File: src/rtl/regfile_pkg.sv
// +------------------------------------------------------------------+
// | regfile_pkg : shared defaults and index type for regfile_mp  r1.0 |
// +------------------------------------------------------------------+
`default_nettype none

package regfile_pkg;
  localparam int REGFILE_WIDTH    = 16;
  localparam int REGFILE_NUM_REGS = 16;

  typedef logic [3:0] reg_idx_t;

  localparam reg_idx_t ZERO_REG = '0;
endpackage

`default_nettype wire

File: src/rtl/regfile_word.sv
// +------------------------------------------------------------------+
// | regfile_word : WIDTH-bit storage word, write enable, sync reset  r1.0 |
// +------------------------------------------------------------------+
`default_nettype none

module regfile_word #(
  parameter int WIDTH = 16
) (
  input  logic             clk,
  input  logic             rst,
  input  logic             wen,
  input  logic [WIDTH-1:0] d,
  output logic [WIDTH-1:0] q
);

  always_ff @(posedge clk) begin
    if (rst) begin
      q <= '0;
    end else if (wen) begin
      q <= d;
    end
  end

endmodule

`default_nettype wire

File: src/rtl/regfile_mp.sv
// +------------------------------------------------------------------+
// | regfile_mp : multi-read-port register file with busy scoreboard  r1.0 |
// | Optional REGFILE_BYPASS_EN forwards same-cycle writeback to reads.   |
// +------------------------------------------------------------------+
`default_nettype none

module regfile_mp
  import regfile_pkg::*;
#(
  parameter int WIDTH    = REGFILE_WIDTH,
  parameter int NUM_REGS = REGFILE_NUM_REGS,
  parameter int NUM_RD   = 2,
  parameter int AW       = $clog2(NUM_REGS)
) (
  input  logic                    clk,
  input  logic                    rst,
  input  logic                    wr_en,
  input  logic [AW-1:0]           wr_addr,
  input  logic [WIDTH-1:0]        wr_data,
  input  logic                    iss_en,
  input  logic [AW-1:0]           iss_addr,
  input  logic [NUM_RD*AW-1:0]    rd_addr,
  output logic [NUM_RD*WIDTH-1:0] rd_data,
  output logic [NUM_RD-1:0]       rd_busy,
  output logic [NUM_REGS-1:0]     busy_vec
);

  logic [WIDTH-1:0]    regs [NUM_REGS];
  logic [NUM_REGS-1:0] busy_next;

  assign regs[0] = '0;

  genvar i;
  generate
    for (i = 1; i < NUM_REGS; i++) begin : g_word
      logic wen;
      assign wen = wr_en && (wr_addr == AW'(i));

      regfile_word #(
        .WIDTH (WIDTH)
      ) u_word (
        .clk (clk),
        .rst (rst),
        .wen (wen),
        .d   (wr_data),
        .q   (regs[i])
      );
    end
  endgenerate

  // Clear before set so a same-edge issue to the written register wins.
  always_comb begin
    busy_next = busy_vec;
    if (wr_en) begin
      busy_next[wr_addr] = 1'b0;
    end
    if (iss_en && (iss_addr != AW'(ZERO_REG))) begin
      busy_next[iss_addr] = 1'b1;
    end
    busy_next[0] = 1'b0;
  end

  always_ff @(posedge clk) begin
    if (rst) begin
      busy_vec <= '0;
    end else begin
      busy_vec <= busy_next;
    end
  end

  genvar k;
  generate
    for (k = 0; k < NUM_RD; k++) begin : g_rd
      logic [AW-1:0] ra;
      assign ra = rd_addr[k*AW +: AW];
`ifdef REGFILE_BYPASS_EN
      logic fwd;
      assign fwd = wr_en && (wr_addr == ra) && (ra != AW'(ZERO_REG));
      assign rd_data[k*WIDTH +: WIDTH] = fwd ? wr_data : regs[ra];
      assign rd_busy[k]                = fwd ? 1'b0 : busy_vec[ra];
`else
      assign rd_data[k*WIDTH +: WIDTH] = regs[ra];
      assign rd_busy[k]                = busy_vec[ra];
`endif
    end
  endgenerate

endmodule

`default_nettype wire
File: config.mk
export PLATFORM = asap7
export DESIGN_NAME = regfile_mp
export DESIGN_NICKNAME = d
export VERILOG_FILES = /design/src/rtl/regfile_pkg.sv /design/src/rtl/regfile_word.sv /design/src/rtl/regfile_mp.sv
export SDC_FILE = /design/constraint.sdc
export NUM_CORES = 1
export LEC_CHECK = 0
export ABC_AREA = 0
export BUFFER_PORTS_ARGS = -buffer_cell BUFx2_ASAP7_75t_R
export CAP_MARGIN = 20
export CORE_ASPECT_RATIO = 1.4
export CORE_MARGIN = 2.5
export CORE_UTILIZATION = 55
export CORNER = BC
export CTS_CLUSTER_SIZE = 25
export DETAILED_ROUTE_END_ITERATION = 8
export GPL_ROUTABILITY_DRIVEN = 0
export PLACE_DENSITY = 0.75
export RECOVER_POWER = 25
export SKIP_CTS_REPAIR_TIMING = 1
export SYNTH_ARGS = -nofsm -noshare
export SYNTH_HDL_FRONTEND = slang
export SYNTH_SLANG_ARGS = --single-unit
File: constraint.sdc
# times in ps, capacitances in fF
create_clock -name clk -period 512 [get_ports clk]
set_input_delay 128 -clock clk [delete_from_list [all_inputs] [get_ports clk]]
set_output_delay 128 -clock clk [all_outputs]
set_load 1 [all_outputs]
==> metrics list, run 1 <==
- Setup violations remaining at the end of the flow were counted as 0.
- Per report_power, the sequential group accounts for a little under half of the total.
* Placeable core region: between 400 and 500 sq um
- Number of top-level design ports: between 80 and 90
- For the final database, setup skew stands at 0 ps.
* Initial core utilization: between 50% and 60%
- Cell type with the largest total area after synthesis: DFFHQNx1
- Insertion delay to the later sink of the worst-skew pair: 63 ps
- The worst path meets setup with between 60 and 70 ps of slack.
- The number of different library cells used by synthesis comes to 34.
- The number of antenna diodes in the final layout is 0.
- Clock edge transition at the registers on the reported setup and hold paths: around 15 ps
- STA classifies the critical path startpoint as an input port.
- The hold violation total from the final report came to 0.
- Worst slack at placement: approximately 76 ps
* Clock tree from TritonCTS: built
- First-pass GRT wire length: slightly below 9 mm
- Cell type with the highest occurrence count on the critical path: BUFx2
- Via density per instance: 9.14
- Detailed Place HPWL: 3.89 mm
- Number of buffers inserted during clock tree synthesis: 15
- The final route contains approximately 18k vias.
* Highest-delay cell along the critical path: OA211x2
- From synthesis to final layout, the design area changed by 0.390%.
* Crit path arrival time: roughly 320 ps
- Die Span Y: between 20 and 30 microns
* Fin. max-slew vios: 96
* DRC violation total after the first TritonRoute iteration: a little under 500
- After synthesis the cells add up to about 230 sq um.
- Post-layout util: between 50% and 60%
- Max Clock Freq: between 2 and 2.5 GHz
- The longest clock path from root to sink contains 3 buffers.
- Average wire length per cell after detail routing: 3.15 microns
* Buf/Inv on CP: 3
* Combinational share of power: between 10% and 20%
- GRT overflow: 0
* Max-Cap Viols: 1
* Number of instances in the synthesized netlist: 1798
- Clock root cell: BUFx8
* CP Data Required Time: ~380 ps
* Number of sinks on the clock net: 255
- Largest net degree at the start of global routing: 96
- The die covers 646 sq um.
* Final cell count without fillers: 1918
* Cell breakdown of the critical path: BUFx2 > BUFx6f > OA211x2 > OR3x1 > AO32x1 > BUFx2
- Final Routed Wirelength: 6.05 mm
- Cell Int Power: 1.25 mW
- The clock period could shrink to 447 ps.
* Violated checks: max-capacitance violations, max-slew violations
- In the global route stage, overall resource usage came out at between 10 and 15%.
* Number of buffers inserted by port buffering: 84
* Iteration count of the initial detailed-routing pass: 4
- After synthesis the netlist holds a flip-flop and latch count of 255.
- CTS built an H-tree with a depth of 1.
- Average instance area after synthesis: 0.127 sq um
- Final net count: approximately 1.8k
* Area share of the largest cell type after synthesis: between 30% and 40%
* Measured slew at the worst slew-check pin: between 400 and 500 ps
* Residual DRC: 0
- Proportion of layout cells with a drive suffix above 1: roughly 40%
- The via count of the first global-routing pass is 14.9k.
* Maximum fanout along the worst path: 71
- In this run the remaining antenna-violating nets after routing total 0.
* Worst Hold Margin: 56.9 ps
- Instance count after placement with tap cells included: 1895
- Delay of the slowest critical-path stage: between 50 and 60 ps
* Fraction of power spent switching nets: 26.8%
* Largest cells by area after synthesis: DFFHQNx1, OA211x2, NAND2x1
* Synth warn: 1
* Switching pwr: about 0.46 mW
* Fin Setup TNS: 0 ps
- In the finished design, the share of the clock period the worst path needs comes to 87.3%.
- Die Width: approximately 22 microns
* Number of cell rows: 88
* Register-to-Register Setup Slack: approximately 400 ps
* Unrepaired setup endpoints after global routing: false
- Sequential fraction of the synthesis area: about a third
- Clock network power share: a little over a third
* Worst vdd rail ir drop: 0.00368 V
- Power density relative to cell area: about 7500 nW/um^2
- Largest delay share family, worst path: compound AO/OA/AOI/OAI gates
- Relative slew slack: -41.1%
- CP Class: in -> out
* CP endpoint kind: output pin
- Fill cells: 2088
- The analysis attributes to cell leakage a power of 150 nW.
- The path class of the tightest hold or removal check is reg -> reg.
- Total nets after synthesis: around 1.8k
* Run status: complete, but fails checks
## per-layer routing
layer | vias to the layer above | GRT usage [%] | wire length, microns
M1 | 6241 | - | -
M2 | 9627 | 23.8 | 2000
M3 | 1490 | 22.5 | 3050
M4 | 174 | 3.04 | 808
M5 | 0 | 2.31 | 189
M6 | 0 | 0 | 0
M7 | - | 0 | 0
## cells in the mapped netlist
cell type    n
NAND2x1    356
OA211x2    350
DFFHQNx1   255
AND2x2     138
AO21x1     135
BUFx2      101
INVx1      100
AOI22x1     53
OR3x1       46
BUFx6f      44
BUFx3       38
AO32x1      35
AND3x1      28
OA31x2      27
BUFx4f      16
AND5x1      11
BUFx12f      8
AO221x1      7
AOI221x1     7
OA21x2       7
INVx2        6
OR4x1        6
AND2x4       4
AND4x1       3
NAND2x2      3
NOR2x1       3
NOR2x2       2
OR2x2        2
OR5x1        2
AOI21x1      1
INVx3        1
NAND3x2      1
OR4x2        1
TIELOx1      1
## cells in the final DEF, fill, tap and decap left out, types with 2 or more instances in the layout
master and instances:
NAND2x1 359, OA211x2 350, DFFHQNx1 255, AND2x2 138, AO21x1 135, INVx1 101, BUFx2 88, AOI22x1 53
OR3x1 46, AO32x1 35, AND3x1 28, BUFx3 28, OA31x2 27, BUFx6f 13, BUFx16f 12, AND5x1 11
OA21x2 7, AO221x1 7, AOI221x1 7, OR4x1 7, INVx2 5, AND2x4 4, BUFx12 4, NOR2x1 3
AND4x1 3, BUFx8 3, NOR2x2 2, OR2x2 2, OR5x1 2
## cell families after synthesis
| group | count (synthesis) | share of synthesized area [%] |
|---|---|---|
| and+or+nand+nor | 606 | 23.8 |
| other | 1 | 0.0192 |
| AOI/OAI and AO/OA | 622 | 32.3 |
| DFF | 255 | 32.6 |
| buffers and inverters | 314 | 11.3 |
## worst min-delay path, cell delays in order, from the launching register on
cell and delay (ps):
DFFHQNx1 39, NAND2x1 7, OA211x2 23
## path summary, 6_finish.rpt
check,start,cells after the start,end
worst max-delay path,rd_addr[4],6,rd_data[18]
worst min-delay path,g_word[5].u_word.q[14],2,g_word[5].u_word.q[14]
worst max register to register,busy_vec[12],3,busy_vec[12]
worst min register to register,g_word[5].u_word.q[14],2,g_word[5].u_word.q[14]
## metrics by stage
| step | total power [mW] | instance area [sq um] |
|---|---|---|
| floorplan | 1.08 | 228 |
| global placement | 1.12 | 223 |
| detailed placement | 1.12 | 223 |
| CTS | 1.71 | 229 |
| global route | 1.74 | 229 |
| finish | 1.71 | 229 |
## state kept, by name (all words and copies together) (netlist names)
| signal | count |
|---|---|
| busy_vec | 15 |
| g_word.u_word.q | 240 |
## power by group through the flow
stage	clock (mW)	sequential [mW]	combinational [mW]
global placement	0	0.817	0.304
floorplan	0	0.815	0.265
detailed placement	0	0.817	0.306
global route	0.627	0.791	0.320
CTS	0.606	0.793	0.307
finish	0.608	0.791	0.311
## final cells by class
| cell class | instances | area (sq um) | area share, % |
|---|---|---|---|
| clock buffers | 22 | 5.93 | 2.59 |
| multi-input cells | 1228 | 128 | 55.8 |
| repair buffers | 128 | 10.7 | 4.67 |
| inverters | 107 | 4.78 | 2.09 |
| tie cells | 1 | 0.0437 | 0.0191 |
| well taps | 176 | 5.13 | 2.24 |
| flip-flops and latches | 255 | 74.4 | 32.5 |
| clock inverters | 1 | 0.408 | 0.178 |
Power figures use the tool's default switching activity.
==> run 2: changes to the inputs <==
--- a/config.mk
+++ b/config.mk
@@ -15,6 +15,7 @@
 export CTS_CLUSTER_SIZE = 25
 export DETAILED_ROUTE_END_ITERATION = 8
 export GPL_ROUTABILITY_DRIVEN = 0
+export MAX_ROUTING_LAYER = M5
 export PLACE_DENSITY = 0.75
 export RECOVER_POWER = 25
 export SKIP_CTS_REPAIR_TIMING = 1
==> run 2 against run 1 <==
Against the previous run: the flow now finishes without violations; largest power group unchanged; maximum frequency shrank 0.11%; first-iteration DRC count up 14%; core utilization grew 0.064 points; via count shrank 1.5%; clock skew unchanged; critical path type unchanged; die area unchanged; global-route usage grew 3.0 points; setup slack got worse by 0.50 ps; clock power increased by 3%; non-clock buffer count grew 1; largest cell class unchanged.
==> metrics list, run 2 (synthesized netlist as in run 1, its figures left out) <==
- The via count of the first global-routing pass was 14.6k (-2.3%).
- The internal power came to 1.25 mW (+0.24%).
- Via density per instance: 8.98 (-1.8%)
* Residual DRC: 0 (unchanged)
- The total routed wirelength came to 5.92 mm (-2.1%).
- Number of top-level design ports: 86 (unchanged)
* Power density relative to cell area: 7520 nW/um^2 (+0.71%)
- Fin Setup TNS: 0 ps (unchanged)
- The final standard cell count with taps included and fillers excluded was 1922 (+0.21%).
- The number of maximum-capacitance constraint violations was 0 (-1).
- Die Width: 22.2 microns (unchanged)
* Clock root cell: BUFx8
* Fraction of power spent switching nets: 27.3% (+0.42 points)
- The fraction of layout instances using a drive strength above 1 came to 39.7% (+0.25 points).
* Number of buffers inserted by port buffering: 84 (unchanged)
- Minimum clock period: 448 ps (+0.500 ps)
- Maximum fanout along the worst path: 84 (+18%)
- The worst-case headroom to the max-slew limit came to 15.8% (+57 points).
- The worst setup path is launched from an input port.
- The effective utilization at floorplan is 55.9% (unchanged).
* Instance count after placement with tap cells included: 1896 (+0.053%)
- The number of failing setup endpoints in the final timing report came to 0 (unchanged).
- Switching pwr: 0.470 mW (+2.4%)
- Average wire length per cell after detail routing: 3.08 microns (-2.3%)
- The largest registers in the layout are g_word.u_word.q x240, busy_vec x15.
* Total die area: 646 sq um (unchanged)
- CP Data Required Time: 384 ps (about the same)
- The sequential fraction of design power was 45.8% (-0.5 points).
* Register name with the most flops: g_word.u_word.q
* Cell type with the highest occurrence count on the critical path: BUFx2
- Measured slew at the worst slew-check pin: 269 ps (-182 ps)
- The part of the cycle the worst path needs is 87.4% (+0.098 points).
- Number of hold violations in the final report: 0 (unchanged)
- The core box area is 408 sq um (unchanged).
* Iteration count of the initial detailed-routing pass: 4 (unchanged)
- The antenna diode instance count was 0 (unchanged).
* Placed cell areas: 223 sq um (about the same)
- The level count of the clock H-tree came to 1 (unchanged).
* Number of buffers inserted during clock tree synthesis: 15 (unchanged)
* Unrepaired setup endpoints after global routing: false
* Largest net degree at the start of global routing: 96 (unchanged)
* Worst vdd rail ir drop: 0.00314 V (-15%)
- Number of sinks on the clock net: 255 (unchanged)
- The CTS clock-pin slew for the worst setup and hold paths came to 13 ps (-2 ps).
- The top cell types in the final layout, fill and taps aside, are NAND2x1, OA211x2, DFFHQNx1, AND2x2, AO21x1.
- Max Clock Freq: 2.23 GHz (-0.11%)
* Worst Hold Class: reg -> reg
- Final Power: 1.72 mW (+0.82%)
- Multi-input gate area: 128 sq um (about the same)
- First-pass GRT wire length: 8.69 mm (-1.1%)
* Combinational share of power: 18.0% (-0.2 points)
- Worst Hold Margin: 56.6 ps (-0.227 ps)
- Post-layout util: 56.2% (+0.064 points)
- The via count of the routed design is 17.3k (-1.5%).
- Detailed Place HPWL: 3.78 mm (-2.9%)
- DRC violation total after the first TritonRoute iteration: 560 (+14%)
- The delay of the slowest cell on the worst path was 56 ps (about the same).
* Final Instance Area: 229 sq um (+0.11%)
- The critical path goes through BUFx2 > BUFx6f > OA211x2 > OR3x1 > AO32x1 > BUFx2.
* Highest-delay cell along the critical path: OA211x2
* Detail Route Antenna Nets: 0 (unchanged)
- Leaving out fill and tap cells, the most frequent cell in the layout is NAND2x1.
- The register area is 74.4 sq um (unchanged).
- The arrival time at the worst endpoint came to 320 ps (about the same).
- The final number of max-transition violations came to 0 (-100%).
* Largest buffer count on any clock path: 3 (unchanged)
- The total of fill cells in the finished design came to 2082 (-0.29%).
- The critical path in this run is classified as in -> out.
- GRT overflow: 0 (unchanged)
- The setup slack after layout came to 64.3 ps (-0.500 ps).
- The standard-cell row count came to 88 (unchanged).
* Run status: complete, no violations
- The total routing resource utilization after global routing was 13.7% (+3.0 points).
- TritonCTS built the clock tree.
- The flip-flop count of the largest register, all copies and words added came to 240 (unchanged).
- Leakage: 150 nW (+0.16%)
* Final net count: 1773 (+0.056%)
- Clock network power share: 36.2% (+0.7 points)
* Clock tree skew after final layout: 0 ps (unchanged)
* Insertion delay to the later sink of the worst-skew pair: 67 ps (+4 ps)
* CP endpoint kind: output pin
- Worst slack at placement: 67.5 ps (-8.73 ps)
- Layout-stage area growth over the synthesis result: 0.505%
- The height of the die came to 29.1 microns (unchanged).
run 2: cell types whose count changed in the layout (fill, tap and decap cells not counted), sizes merged:
| cell | delta |
|---|---|
| BUF | +1 |
| INV | +3 |
run 2: path summary, 6_finish.rpt:
check / startpoint / endpoint / slack [ps] / cells past startpoint
hold / removal: g_word[4].u_word.q[2] / g_word[4].u_word.q[2] / 57 / 2
hold reg to reg: g_word[4].u_word.q[2] / g_word[4].u_word.q[2] / 57 / 2
setup reg to reg: busy_vec[12] / busy_vec[12] / 415 / 3
setup / recovery: rd_addr[4] / rd_data[17] / 64 / 6
run 2: layer usage:
metal  vias up  wire length, microns  track usage (%)
M7           -                     0                -
M6           0                     0                -
M5           0                   165             1.90
M4         146                   740             2.69
M3        1380                  3040             22.7
M2        9488                  1980             23.4
M1        6247                     -                -
run 2: cell type report:
| cell class | count | share of cell area [%] |
|---|---|---|
| Multi-Input combinational cell | 1228 | 55.7 |
| Sequential cell | 255 | 32.4 |
| Timing Repair Buffer | 129 | 4.69 |
| Clock buffer | 22 | 2.59 |
| Tap cell | 176 | 2.24 |
| Inverter | 107 | 2.09 |
| Clock inverter | 4 | 0.280 |
| Tie cell | 1 | 0.0191 |
run 2: power groups by stage:
stage | Sequential (mW) | Combinational [mW] | Clock (mW)
floorplan | 0.815 | 0.265 | 0
finish | 0.790 | 0.310 | 0.624
global placement | 0.817 | 0.304 | 0
global route | 0.791 | 0.319 | 0.641
CTS | 0.792 | 0.306 | 0.623
detailed placement | 0.817 | 0.305 | 0
run 2: critical path, delay by kind of cell:
family          cells  cell delay, ps
compound gates      2              81
simple gates        1              21
buf+inv             3              60
==> run 3: changes to the inputs <==
--- a/config.mk
+++ b/config.mk
@@ -8,7 +8,7 @@
 export ABC_AREA = 0
 export BUFFER_PORTS_ARGS = -buffer_cell BUFx2_ASAP7_75t_R
 export CAP_MARGIN = 20
-export CORE_ASPECT_RATIO = 1.4
+export CORE_ASPECT_RATIO = 0.7
 export CORE_MARGIN = 2.5
 export CORE_UTILIZATION = 55
 export CORNER = BC
==> run 3 against run 2 <==
Against the previous run: the flow now finishes with violations (max-capacitance violations, max-slew violations); non-clock buffer count increased by 8; register-to-register slack got worse by 3 ps; clock power decreased by 8.8%; worst hold slack improved by 0.24 ps; combinational power increased by 2%.
==> metrics list, run 3 (synthesized netlist as in run 1, its figures left out) <==
- Clock tree skew after final layout: 0 ps (unchanged)
- The total of fill cells in the finished design came to 2040 (-2.0%).
- The checks that failed: max-capacitance violations, max-slew violations.
- The aggregate global routing overflow came to 0 (unchanged).
* Insertion delay to the later sink of the worst-skew pair: 66 ps (about the same)
- Launching point of the worst reg2reg path: busy_vec[12]
- The power per standard cell area was 7350 nW/um^2 (-2.2%).
- The total power was 1.68 mW (-2.8%).
* Startpoint of the lowest-slack hold path: g_word[1].u_word.q[12]
* Max-Cap Viols: 1 (+1)
- Commonest non-fill, non-tap cell in the layout: NAND2x1
- Die Span Y: 22.0 microns (-24%)
- Vias after detailed routing: 17.8k (+2.9%)
- Setup repair after global routing left no endpoint under its margin.
* Final setup violation count: 0 (unchanged)
* Largest net degree at the start of global routing: 93 (-3.1%)
* Final worst-path setup slack: 23.8 ps (-40.5 ps)
- The total routing resource utilization after global routing was 14.3% (+0.63 points).
- The hold violation total from the final report was 0 (unchanged).
- Antenna diode instance count: 0 (unchanged)
- Max Clock Freq: 2.05 GHz (-8.3%)
* Fin. max-slew vios: 93 (+93)
* H-tree depth: 1 (unchanged)
* Clock tree from TritonCTS: built
- The number of optimization iterations in the first detailed-route pass came to 6 (+2).
- Layout-stage area growth over the synthesis result: -0.141%
* Worst slack at placement: 67.4 ps (-0.139 ps)
- By startpoint and endpoint, the worst setup path is classified as in -> out.
- The maximum vdd drop is 0.00322 V (+2.6%).
- The residual DRC count was 0 (unchanged).
- The flow ran to the end, but the final reports show violations.
- The most critical setup path has its startpoint at rd_addr[0].
- The total number of clock tree sinks came to 255 (unchanged).
- Kind of start point of the critical path: input port
- The area of combinational cells with multiple inputs came to 128 sq um (+0.10%).
- Number of buffers inserted during clock tree synthesis: 14 (-1)
- The average detailed-routed wire length per instance was 3.32 microns (+7.8%).
- The half-perimeter wire length after placement is 4.09 mm (+8.2%).
- CP endpoint kind: output pin
- Clock edge transition at the registers on the reported setup and hold paths: 15 ps (about the same)
* Measured slew at the worst slew-check pin: 399 ps (+130 ps)
* Proportion of layout cells with a drive suffix above 1: 39.9% (+0.17 points)
- The count of port buffers added during placement came to 84 (unchanged).
- The via count of the first global-routing pass is 14.7k (+0.84%).
* Fin crit share: 95.3% (+7.9 points)
- Final Routed Wirelength: 6.22 mm (+5.1%)
- The wire length of the first global-routing pass came to 8.95 mm (+3.0%).
- The worst-case headroom to the max-slew limit was -24.8% (-41 points).
- Fin Setup TNS: 0 ps (unchanged)
* Leakage: 150 nW (about the same)
- The effective utilization at floorplan is 56.1% (+0.17 points).
- Maximum fanout along the worst path: 86 (+2.4%)
- Total die area: 647 sq um (about the same)
- Largest buffer count on any clock path: 3 (unchanged)
- Number of top-level design ports: 86 (unchanged)
- Sequential Area: 74.4 sq um (unchanged)
- The final net count came to 1780 (+0.39%).
- The arrival time at the worst endpoint came to 360 ps (+40 ps).
- Top library cells by usage in the layout, fill and taps aside: NAND2x1, OA211x2, DFFHQNx1, AND2x2, AO21x1
- Number of cell rows: 62 (-30%)
- The flip-flop count of the largest register, all copies and words added came to 240 (unchanged).
- The number of nets with antenna violations after routing came to 0 (unchanged).
- Worst Hold Class: reg -> reg
- Minimum clock period: 488 ps (+40.5 ps)
- The DRC marker count from the first detailed-route iteration came to 655 (+17%).
* Largest registers in the final layout: g_word.u_word.q x240, busy_vec x15
- g_word.u_word.q holds more flip-flops than any other register.
- Die Width: 29.3 microns (+32%)
- Clock root cell: BUFx8
- The required time of the critical path came to 384 ps (about the same).
* Via density per instance: 9.48 (+5.5%)
* Placeable core region: 407 sq um (-0.30%)
run 3: worst paths after layout:
path              slack, ps                      to  depth (start not counted)
setup / recovery         24             rd_data[13]                          6
hold / removal           57  g_word[1].u_word.q[12]                          2
setup reg to reg        411            busy_vec[12]                          3
hold reg to reg          57  g_word[1].u_word.q[12]                          2
run 3: stage by stage:
step / instances / utilization (%) / hold WS [ps] / instance area, sq um
after floorplan: 1798 / - / 55.2 / 228
after global placement: 1852 / 54.7 / 56.4 / 223
after detailed placement: 1852 / 54.7 / 56.2 / 223
after CTS: 1875 / 56.1 / 56.9 / 228
after global routing: 1875 / 56.0 / 57.8 / 228
final: 1875 / 56.0 / 56.9 / 228
run 3: area by class of cell:
type / count / area share [%]
multi-input combinational: 1228 / 56.1
sequential: 255 / 32.6
timing repair buffer: 137 / 5.11
clock buffer: 22 / 2.43
inverter: 107 / 2.10
tap: 124 / 1.59
clock inverter: 1 / 0.0320
tie: 1 / 0.0192
run 3: per-layer routing:
layer  up-vias  track usage [%]  wire, microns
M1        6258                -              -
M2        9676             27.8           2280
M3        1698             19.6           2630
M4         138             5.20           1190
M5           0             1.21            120
M6           0                -              0
M7           -                -              0
run 3: worst max-delay path: stages:
cell and delay (ps):
BUFx2 16, BUFx6f 27, OA211x2 70, OR3x1 22, AO32x1 23, BUFx2 16
run 3: report_power, final:
group,internal [mW],leakage [nW],switching [mW]
Sequential,0.774,42.0,0.0165
Clock,0.299,5.45,0.270
Combinational,0.148,103,0.168
